## src/rtl/relu_pkg.sv

```systemverilog
// Shared definitions for the activation pipeline: mode encodings and fixed-point helpers.
// Latency: none (pure functions and types).
// Backpressure: not applicable.
package relu_pkg;

  typedef enum logic [1:0] {
    MODE_BYPASS = 2'd0,
    MODE_RELU   = 2'd1,
    MODE_LEAKY  = 2'd2,
    MODE_CLIP   = 2'd3
  } relu_mode_e;

  // Helpers work on a wide signed scratch type; callers sign-extend into it.
  localparam int CALC_W = 65;
  typedef logic signed [CALC_W-1:0] calc_t;

  typedef struct packed {
    logic  ovf;
    calc_t val;
  } sat_res_t;

  // Half-up rounding (toward +inf) followed by arithmetic right shift.
  function automatic calc_t round_shift(input calc_t x, input int unsigned sh);
    calc_t half;
    calc_t res;
    if (sh == 0) begin
      res = x;
    end else begin
      half = calc_t'(1) <<< (sh - 1);
      res  = (x + half) >>> sh;
    end
    return res;
  endfunction

  // Clamp x to a signed range of the given width; ovf flags any change.
  function automatic sat_res_t saturate(input calc_t x, input int unsigned width);
    calc_t    hi;
    calc_t    lo;
    sat_res_t r;
    hi    = (calc_t'(1) <<< (width - 1)) - calc_t'(1);
    lo    = -(calc_t'(1) <<< (width - 1));
    r.ovf = 1'b0;
    r.val = x;
    if (x > hi) begin
      r.ovf = 1'b1;
      r.val = hi;
    end else if (x < lo) begin
      r.ovf = 1'b1;
      r.val = lo;
    end
    return r;
  endfunction

endpackage

```

## src/rtl/relu_trunc_pipe_if.sv

```systemverilog
// Beat stream into and out of the activation pipeline, with the per-lane saturation flags.
// Latency: none (wires only).
// Backpressure: valid/ready on both the input and output sides.
interface relu_trunc_pipe_if #(
  parameter int ACCUM_DATA_WIDTH = 44,
  parameter int DATA_WIDTH       = 16,
  parameter int NUM_CH           = 4
);
  logic                               in_valid;
  logic                               in_ready;
  logic [NUM_CH*ACCUM_DATA_WIDTH-1:0] in_data;
  logic [1:0]                         mode;
  logic                               out_valid;
  logic                               out_ready;
  logic [NUM_CH*DATA_WIDTH-1:0]       out_data;
  logic [NUM_CH-1:0]                  sat_flag;

  modport master (
    output in_valid, in_data, mode, out_ready,
    input  in_ready, out_valid, out_data, sat_flag
  );

  modport slave (
    input  in_valid, in_data, mode, out_ready,
    output in_ready, out_valid, out_data, sat_flag
  );
endinterface

```

## src/rtl/relu_lane.sv

```systemverilog
// One lane of combinational datapath: round/shift half feeds stage 1, saturate/activate half feeds stage 2.
// Latency: 0 (purely combinational; the top owns all registers).
// Backpressure: none; the top holds its inputs stable when stalled.
module relu_lane
  import relu_pkg::*;
#(
  parameter int                    ACCUM_DATA_WIDTH = 44,
  parameter int                    DATA_WIDTH       = 16,
  parameter int                    FRAC_SHIFT       = 12,
  parameter int                    LEAKY_SHIFT      = 3,
  parameter logic [DATA_WIDTH-1:0] CLIP_MAX         = 16'h6000
) (
  input  logic signed [ACCUM_DATA_WIDTH-1:0] acc,
  output logic signed [ACCUM_DATA_WIDTH:0]   rnd,
  input  logic signed [ACCUM_DATA_WIDTH:0]   rnd_q,
  input  relu_mode_e                         mode,
  output logic signed [DATA_WIDTH-1:0]       y,
  output logic                               sat
);

  calc_t                         rs_full;
  sat_res_t                      sr;
  logic signed [DATA_WIDTH-1:0]  s;
  logic                          lane_unused;

  always_comb begin
    rs_full = round_shift(calc_t'(acc), FRAC_SHIFT);
    rnd     = rs_full[ACCUM_DATA_WIDTH:0];
  end

  always_comb begin
    sr  = saturate(calc_t'(rnd_q), DATA_WIDTH);
    s   = sr.val[DATA_WIDTH-1:0];
    sat = sr.ovf;
    y   = s;
    case (mode)
      MODE_RELU:  if (s < 0) y = '0;
      MODE_LEAKY: if (s < 0) y = s >>> LEAKY_SHIFT;
      MODE_CLIP: begin
        if (s < 0)                        y = '0;
        else if (s > $signed(CLIP_MAX))   y = $signed(CLIP_MAX);
      end
      default: ;
    endcase
  end

  // Upper scratch bits are pure sign extension once the clamp/shift has run.
  assign lane_unused = ^{rs_full[CALC_W-1:ACCUM_DATA_WIDTH+1], sr.val[CALC_W-1:DATA_WIDTH]};

endmodule

```

## src/rtl/relu_trunc_pipe.sv

```systemverilog
// Multi-lane round/shift, saturate and activation stage with saturation statistics.
// Latency: 2 cycles from accepted beat to out_valid, 1 beat/cycle throughput.
// Backpressure: single global advance; in_ready drops whenever the output is held.
module relu_trunc_pipe
  import relu_pkg::*;
#(
  parameter int                    ACCUM_DATA_WIDTH = 44,
  parameter int                    DATA_WIDTH       = 16,
  parameter int                    NUM_CH           = 4,
  parameter int                    FRAC_SHIFT       = 12,
  parameter int                    LEAKY_SHIFT      = 3,
  parameter logic [DATA_WIDTH-1:0] CLIP_MAX         = 16'h6000,
  parameter int                    SAT_CNT_WIDTH    = 16
) (
  input  logic                     clock,
  input  logic                     reset,
  relu_trunc_pipe_if.slave         bus,
  input  logic                     sat_clear,
  output logic [SAT_CNT_WIDTH-1:0] sat_count
);

  localparam int LW = ACCUM_DATA_WIDTH + 1;
  localparam int CW = SAT_CNT_WIDTH + 1;

  logic                         adv;
  logic                         s1_vld;
  relu_mode_e                   s1_mode;
  logic signed [LW-1:0]         s1_rnd [NUM_CH];
  logic signed [LW-1:0]         rnd_c  [NUM_CH];
  logic [NUM_CH*DATA_WIDTH-1:0] y_c;
  logic [NUM_CH-1:0]            sat_c;
  logic                         out_vld_q;
  logic [NUM_CH*DATA_WIDTH-1:0] out_dat_q;
  logic [NUM_CH-1:0]            sat_q;
  logic [SAT_CNT_WIDTH-1:0]     cnt_q;
  logic [CW-1:0]                pop;
  logic [CW-1:0]                cnt_sum;

  assign adv           = !out_vld_q || bus.out_ready;
  assign bus.in_ready  = adv;
  assign bus.out_valid = out_vld_q;
  assign bus.out_data  = out_dat_q;
  assign bus.sat_flag  = sat_q;
  assign sat_count     = cnt_q;

  for (genvar g = 0; g < NUM_CH; g++) begin : g_lane
    relu_lane #(
      .ACCUM_DATA_WIDTH(ACCUM_DATA_WIDTH),
      .DATA_WIDTH      (DATA_WIDTH),
      .FRAC_SHIFT      (FRAC_SHIFT),
      .LEAKY_SHIFT     (LEAKY_SHIFT),
      .CLIP_MAX        (CLIP_MAX)
    ) u_lane (
      .acc  (bus.in_data[g*ACCUM_DATA_WIDTH +: ACCUM_DATA_WIDTH]),
      .rnd  (rnd_c[g]),
      .rnd_q(s1_rnd[g]),
      .mode (s1_mode),
      .y    (y_c[g*DATA_WIDTH +: DATA_WIDTH]),
      .sat  (sat_c[g])
    );
  end

  // Data registers only load under a valid beat so the held output never shows bubbles.
  always_ff @(posedge clock) begin
    if (reset) begin
      s1_vld    <= 1'b0;
      s1_mode   <= MODE_BYPASS;
      for (int i = 0; i < NUM_CH; i++) s1_rnd[i] <= '0;
      out_vld_q <= 1'b0;
      out_dat_q <= '0;
      sat_q     <= '0;
    end else if (adv) begin
      s1_vld    <= bus.in_valid;
      out_vld_q <= s1_vld;
      if (bus.in_valid) begin
        s1_mode <= relu_mode_e'(bus.mode);
        for (int i = 0; i < NUM_CH; i++) s1_rnd[i] <= rnd_c[i];
      end
      if (s1_vld) begin
        out_dat_q <= y_c;
        sat_q     <= sat_c;
      end
    end
  end

  always_comb begin
    pop = '0;
    for (int i = 0; i < NUM_CH; i++) pop = pop + CW'(sat_q[i]);
    cnt_sum = {1'b0, cnt_q} + pop;
  end

  always_ff @(posedge clock) begin
    if (reset || sat_clear) begin
      cnt_q <= '0;
    end else if (out_vld_q && bus.out_ready) begin
      cnt_q <= cnt_sum[SAT_CNT_WIDTH] ? '1 : cnt_sum[SAT_CNT_WIDTH-1:0];
    end
  end

endmodule

```

## src/flat_wrapper.sv

```systemverilog
// flat-port wrapper written by rule: the top's interface ports become plain ports
module relu_trunc_pipe_flat import relu_pkg::*;
#(
  parameter int                    ACCUM_DATA_WIDTH = 44,
  parameter int                    DATA_WIDTH       = 16,
  parameter int                    NUM_CH           = 4,
  parameter int                    FRAC_SHIFT       = 12,
  parameter int                    LEAKY_SHIFT      = 3,
  parameter logic [DATA_WIDTH-1:0] CLIP_MAX         = 16'h6000,
  parameter int                    SAT_CNT_WIDTH    = 16
)
  (clock, reset, sat_clear, sat_count, bus_in_valid, bus_in_data, bus_mode, bus_out_ready, bus_in_ready, bus_out_valid, bus_out_data, bus_sat_flag);
  relu_trunc_pipe_if #(.ACCUM_DATA_WIDTH(ACCUM_DATA_WIDTH), .DATA_WIDTH(DATA_WIDTH), .NUM_CH(NUM_CH)) bus_i ();
  input  logic clock;
  input  logic reset;
  input  logic sat_clear;
  output logic [SAT_CNT_WIDTH-1:0] sat_count;
  input wire logic [$bits(bus_i.in_valid)-1:0] bus_in_valid;
  input wire logic [$bits(bus_i.in_data)-1:0] bus_in_data;
  input wire logic [$bits(bus_i.mode)-1:0] bus_mode;
  input wire logic [$bits(bus_i.out_ready)-1:0] bus_out_ready;
  output wire logic [$bits(bus_i.in_ready)-1:0] bus_in_ready;
  output wire logic [$bits(bus_i.out_valid)-1:0] bus_out_valid;
  output wire logic [$bits(bus_i.out_data)-1:0] bus_out_data;
  output wire logic [$bits(bus_i.sat_flag)-1:0] bus_sat_flag;
  assign bus_i.in_valid = bus_in_valid;
  assign bus_i.in_data = bus_in_data;
  assign bus_i.mode = bus_mode;
  assign bus_i.out_ready = bus_out_ready;
  assign bus_in_ready = bus_i.in_ready;
  assign bus_out_valid = bus_i.out_valid;
  assign bus_out_data = bus_i.out_data;
  assign bus_sat_flag = bus_i.sat_flag;
  relu_trunc_pipe #(.ACCUM_DATA_WIDTH(ACCUM_DATA_WIDTH), .DATA_WIDTH(DATA_WIDTH), .NUM_CH(NUM_CH), .FRAC_SHIFT(FRAC_SHIFT), .LEAKY_SHIFT(LEAKY_SHIFT), .CLIP_MAX(CLIP_MAX), .SAT_CNT_WIDTH(SAT_CNT_WIDTH)) u_core (.clock(clock), .reset(reset), .bus(bus_i), .sat_clear(sat_clear), .sat_count(sat_count));
endmodule
```

## config.mk

```make
export PLATFORM = asap7
export DESIGN_NAME = relu_trunc_pipe_flat
export DESIGN_NICKNAME = d
export VERILOG_FILES = /design/src/rtl/relu_pkg.sv /design/src/rtl/relu_trunc_pipe_if.sv /design/src/rtl/relu_lane.sv /design/src/rtl/relu_trunc_pipe.sv /design/src/flat_wrapper.sv
export SDC_FILE = /design/constraint.sdc
export NUM_CORES = 1
export LEC_CHECK = 0
export ABC_AREA = 1
export BUFFER_PORTS_ARGS = -buffer_cell BUFx2_ASAP7_75t_R
export CAP_MARGIN = 5
export CORE_AREA = 1 1 19.6 38.2
export CORNER = TC
export CTS_CLUSTER_DIAMETER = 30
export CTS_CLUSTER_SIZE = 20
export DETAILED_ROUTE_END_ITERATION = 6
export DIE_AREA = 0 0 20.6 39.2
export HOLD_SLACK_MARGIN = 6.0
export MAX_ROUTING_LAYER = M5
export PLACE_DENSITY = 0.46
export SLEW_MARGIN = 20
export SYNTH_ARGS = -nofsm -noshare
export SYNTH_HDL_FRONTEND = slang
export SYNTH_SLANG_ARGS = --single-unit
```

## constraint.sdc

```tcl
# times in ps, capacitances in fF
create_clock -name clock -period 675 [get_ports clock]
set_input_delay 0 -clock clock [delete_from_list [all_inputs] [get_ports clock]]
set_output_delay 0 -clock clock [all_outputs]
set_load 5 [all_outputs]
```

==> impl_metrics.prom <==
# TYPE chip_impl_metric gauge
chip_impl_metric{name="yosysTopAreaCellShare",unit="%"} 31.6
chip_impl_metric{name="grt_first_pass_wirelength",unit="um"} 8390
chip_impl_info{name="worstSetupEndpointType",value="register"} 1
chip_impl_metric{name="drv.max_cap_violation_count",unit=""} 0
chip_impl_metric{name="detailroute.wirelength.m3",unit="um"} 2940
chip_impl_metric{name="ys_ff_latch",unit=""} 220
chip_impl_metric{name="area_of_the_die",unit="um^2"} 808
chip_impl_metric{name="post_drt_wl_per_cell",unit="um"} 2.03
chip_impl_metric{name="placement_rows",unit=""} 137
chip_impl_metric{name="final_period_minus_worst_setup_slack",unit="ps"} 492
chip_impl_metric{name="ioPinCount",unit=""} 269
chip_impl_metric{name="layoutNonFillerInstCount",unit=""} 2681
chip_impl_metric{name="track_usage",unit="%"} 10.4
chip_impl_metric{name="sw_frac_of_total",unit="%"} 31.0
chip_impl_metric{name="cells_on_worst_reg2reg_path",unit=""} 14
chip_impl_metric{name="worst-endpoint-required",unit="ps"} 743
chip_impl_metric{name="vias_in_the_first_global_route",unit=""} 16384
chip_impl_metric{name="timing.critical_path.arrival",unit="ps"} 560
chip_impl_metric{name="crit_path_max_fanout",unit=""} 7
chip_impl_metric{name="post_drt_via_cell_ratio",unit=""} 6.24
chip_impl_metric{name="final_design_area_no_fill",unit="um^2"} 266
chip_impl_metric{name="final_max_slew_viol_count",unit=""} 0
chip_impl_metric{name="fp.dieW",unit="um"} 20.6
chip_impl_metric{name="floorplan.initialDensity",unit="%"} 29.7
chip_impl_info{name="regToRegStartpoint",value="u_core.bus.sat_flag[1]"} 1
chip_impl_metric{name="detail_route.wirelength",unit="um"} 5440
chip_impl_metric{name="mappedNetlistNets",unit=""} 1876
chip_impl_metric{name="clock-sinks",unit=""} 220
chip_impl_metric{name="max_rail_drop_vdd",unit="V"} 0.00129
chip_impl_metric{name="diodes",unit=""} 0
chip_impl_metric{name="finalHoldViolations",unit=""} 0
chip_impl_metric{name="post-route-drc-count",unit=""} 0
chip_impl_metric{name="async_sr_flop_fraction",unit="%"} 0
chip_impl_metric{name="placeableCoreArea",unit="um^2"} 685
chip_impl_metric{name="static-leakage-power",unit="uW"} 0.224
chip_impl_metric{name="synth-seq-area-share",unit="%"} 31.6
chip_impl_metric{name="cts-resized-gates",unit=""} 0
chip_impl_metric{name="postCtsSetupBuffers",unit=""} 0
chip_impl_info{name="cell_taking_the_most_area_after_synthesis",value="DFFHQNx1"} 1
chip_impl_metric{name="routabilityCongestion",unit=""} 0.605
chip_impl_info{name="main_synth_ff_type",value="DFFHQNx1"} 1
chip_impl_metric{name="dp_cells",unit=""} 2118
chip_impl_metric{name="p_int",unit="uW"} 696
chip_impl_metric{name="setup_skew_after_layout",unit="ps"} 6.33
chip_impl_info{name="grt_setup_unrepaired",value="false"} 1
chip_impl_metric{name="clk-insertion-delay-late",unit="ps"} 84
chip_impl_metric{name="cts_max_path_buffers",unit=""} 3
chip_impl_metric{name="post_synth.cell_area_avg",unit="um^2"} 0.120
chip_impl_metric{name="register_area",unit="um^2"} 64.2
chip_impl_info{name="outcome",value="completed"} 1
chip_impl_metric{name="cts.reportedPaths.clkPinSlew",unit="ps"} 16
chip_impl_metric{name="fill_cells",unit=""} 3607
chip_impl_info{name="sort_of_element_at_the_start_of_the_critical_path",value="register"} 1
chip_impl_info{name="min-delay-start",value="bus_in_data[29]"} 1
chip_impl_metric{name="ant_nets",unit=""} 0
chip_impl_info{name="critPathLaunch",value="u_core.bus.sat_flag[1]"} 1
chip_impl_metric{name="cts-buffers-inserted",unit=""} 14
chip_impl_metric{name="fin_crit_share",unit="%"} 72.9
chip_impl_metric{name="p_per_area",unit="mW/mm^2"} 3790
chip_impl_metric{name="total_negative_slack",unit="ps"} 0
chip_impl_metric{name="global_route.overflow_total",unit=""} 0
chip_impl_metric{name="dp_hpwl",unit="um"} 4090
chip_impl_metric{name="cts-htree-levels",unit=""} 1
chip_impl_metric{name="tightest_slew",unit="ps"} 236
chip_impl_metric{name="detailedRoute.firstIterationViolations",unit=""} 149
chip_impl_metric{name="die-height",unit="um"} 39.2
chip_impl_metric{name="area.growth.synth_to_final",unit="%"} 31.1
chip_impl_metric{name="min_delay_path_depth",unit=""} 7
chip_impl_metric{name="wirelength_m2",unit="um"} 2150
chip_impl_metric{name="detailedRoute.firstPassIterationCount",unit=""} 4
chip_impl_metric{name="synthDistinctLibCells",unit=""} 43
chip_impl_info{name="yosysMostFrequentCell",value="INVx1"} 1
chip_impl_metric{name="grt_start_max_net_pins",unit=""} 77
chip_impl_metric{name="synthesis.yosys.warnings",unit=""} 1
chip_impl_metric{name="sequential_share_of_power",unit="%"} 43.4
chip_impl_metric{name="finish.utilization",unit="%"} 38.9
chip_impl_metric{name="detailroute.wirelength.m4",unit="um"} 231
chip_impl_metric{name="switching_power",unit="uW"} 313
chip_impl_metric{name="num_vias",unit=""} 16737
chip_impl_info{name="hold_path.class",value="input pin to register"} 1
chip_impl_metric{name="detailed_place.area",unit="um^2"} 222
chip_impl_info{name="synthTopCellsByCount",value="290 x INVx1, 220 x DFFHQNx1, 147 x AO21x1, 144 x NAND2x1, 94 x AOI21x1"} 1
chip_impl_info{name="synth.top_cells.by_area",value="DFFHQNx1 32%, AO21x1 6.3%, INVx1 6.2%"} 1
chip_impl_info{name="root_buffer",value="BUFx8"} 1
chip_impl_info{name="critPathKind",value="register to register"} 1
chip_impl_metric{name="layout_nets",unit=""} 2594
chip_impl_metric{name="synthCells",unit=""} 1690
chip_impl_metric{name="setup_violations",unit=""} 0
chip_impl_metric{name="drive_above_1_share",unit="%"} 43.8
chip_impl_metric{name="max-slew-margin-rel",unit="%"} 26.2
chip_impl_metric{name="post_synth_instance_area",unit="um^2"} 203
chip_impl_metric{name="buffers_on_ports",unit=""} 224
chip_impl_metric{name="fmax",unit="GHz"} 2.03
chip_impl_metric{name="share_clk_of_total_power",unit="%"} 27.1
chip_impl_metric{name="multi_input_area",unit="um^2"} 120
chip_impl_info{name="cts_tree",value="built"} 1
chip_impl_metric{name="share_comb_of_total_power",unit="%"} 29.5
## flip-flops by register name, indices dropped and copies added, names as in the netlist
| signal | count |
|---|---|
| u_core.sat_count | 16 |
| u_core.s1_rnd | 132 |
| u_core.s1_mode | 2 |
| u_core.bus.sat_flag | 4 |
| u_core.bus.out_data | 64 |
| u_core.bus.out_valid | 1 |
| u_core.s1_vld | 1 |
## critical path: stages, from the launching register on
cell and delay [ps]:
DFFHQNx1 62, XOR2x2 43, FAx1 67, NOR2x1 26, FAx1 22, INVx1 18, FAx1 20, INVx1 18
AND4x1 31, AND5x1 49, AND2x2 29, AND3x1 44, INVx1 14, OA21x2 20, AOI21x1 11
## per-layer routing
| layer | share of wire [%] | up-vias | track usage (%) |
|---|---|---|---|
| M7 | 0 | - | - |
| M6 | 0 | 0 | - |
| M5 | 2.2 | 0 | 1.40 |
| M4 | 4.2 | 86 | 1.18 |
| M3 | 54 | 513 | 18.5 |
| M2 | 40 | 9054 | 17.1 |
| M1 | - | 7084 | - |
## stage by stage
| step | total power, uW | setup WS, ps | hold WS, ps |
|---|---|---|---|
| detailed placement | 697 | 182 | 26.8 |
| CTS | 1010 | 183 | -37.5 |
| global route | 1040 | 163 | 6.22 |
| floorplan | 642 | 212 | 3.32 |
| global placement | 696 | 184 | 26.4 |
| finish | 1010 | 183 | 7.10 |
## timing repair
| action | in CTS | in global routing |
|---|---|---|
| setup endpoints to repair | 0 | 0 |
| hold buffers | 427 | 121 |
| hold endpoints to repair | 151 | 65 |
## worst paths after layout
check	end	slack, ps
setup reg to reg	u_core.sat_count[9]	183
setup / recovery	u_core.sat_count[9]	183
hold / removal	u_core.s1_rnd[0][17]	7
hold reg to reg	u_core.s1_rnd[2][28]	54
## cell type report
class,count,share of cell area (%)
Sequential cell,220,24.1
Inverter,298,4.98
Multi-Input combinational cell,1093,44.9
Clock buffer,15,1.64
Tap cell,274,3.00
Timing Repair Buffer,781,21.4
## cells by family (layout without fill, tap and decap cells)
family / after synthesis / count (layout) / share of synthesized area, %
buffers and inverters: 377 / 1094 / 9.65
xor gates and xnor gates: 65 / 65 / 5.13
DFF: 220 / 220 / 31.6
and+or+nand+nor: 514 / 514 / 25.5
AOI/OAI and AO/OA: 511 / 511 / 27.8
adders and majority gates: 3 / 3 / 0.301
## layout by cell type, fill, tap and decap left out, types with 4 or more instances in the layout
master    Yosys  final
AND2x2       62     62
AND3x1       66     66
AND4x1       34     34
AND5x1       10     10
AO21x1      147    147
AO22x1       16     16
AO32x1       51     51
AOI21x1      94     94
AOI221x1      6      6
BUFx16f       0     12
BUFx2        66    772
BUFx3         9      8
DFFHQNx1    220    220
INVx1       290    287
INVx2         7      7
NAND2x1     144    144
NAND2x2       5      5
NAND3x1      22     22
NAND3x2       6      6
NOR2x1       79     79
NOR2x2        4      4
NOR3x1       13     13
NOR3x2        7      7
OA211x2      12     12
OA21x2       65     65
OAI21x1      70     70
OAI22x1      44     44
OR2x2        13     13
OR3x1        30     30
OR4x1        14     14
XNOR2x2      19     19
XOR2x2       46     46
## power by group through the flow
stage,Sequential (uW),Combinational (uW),Clock (uW)
global placement,450,246,0
floorplan,446,196,0
CTS,438,288,280
detailed placement,450,247,0
finish,438,298,273
global route,439,314,291
Note: power is estimated with default switching activity, not from simulation.
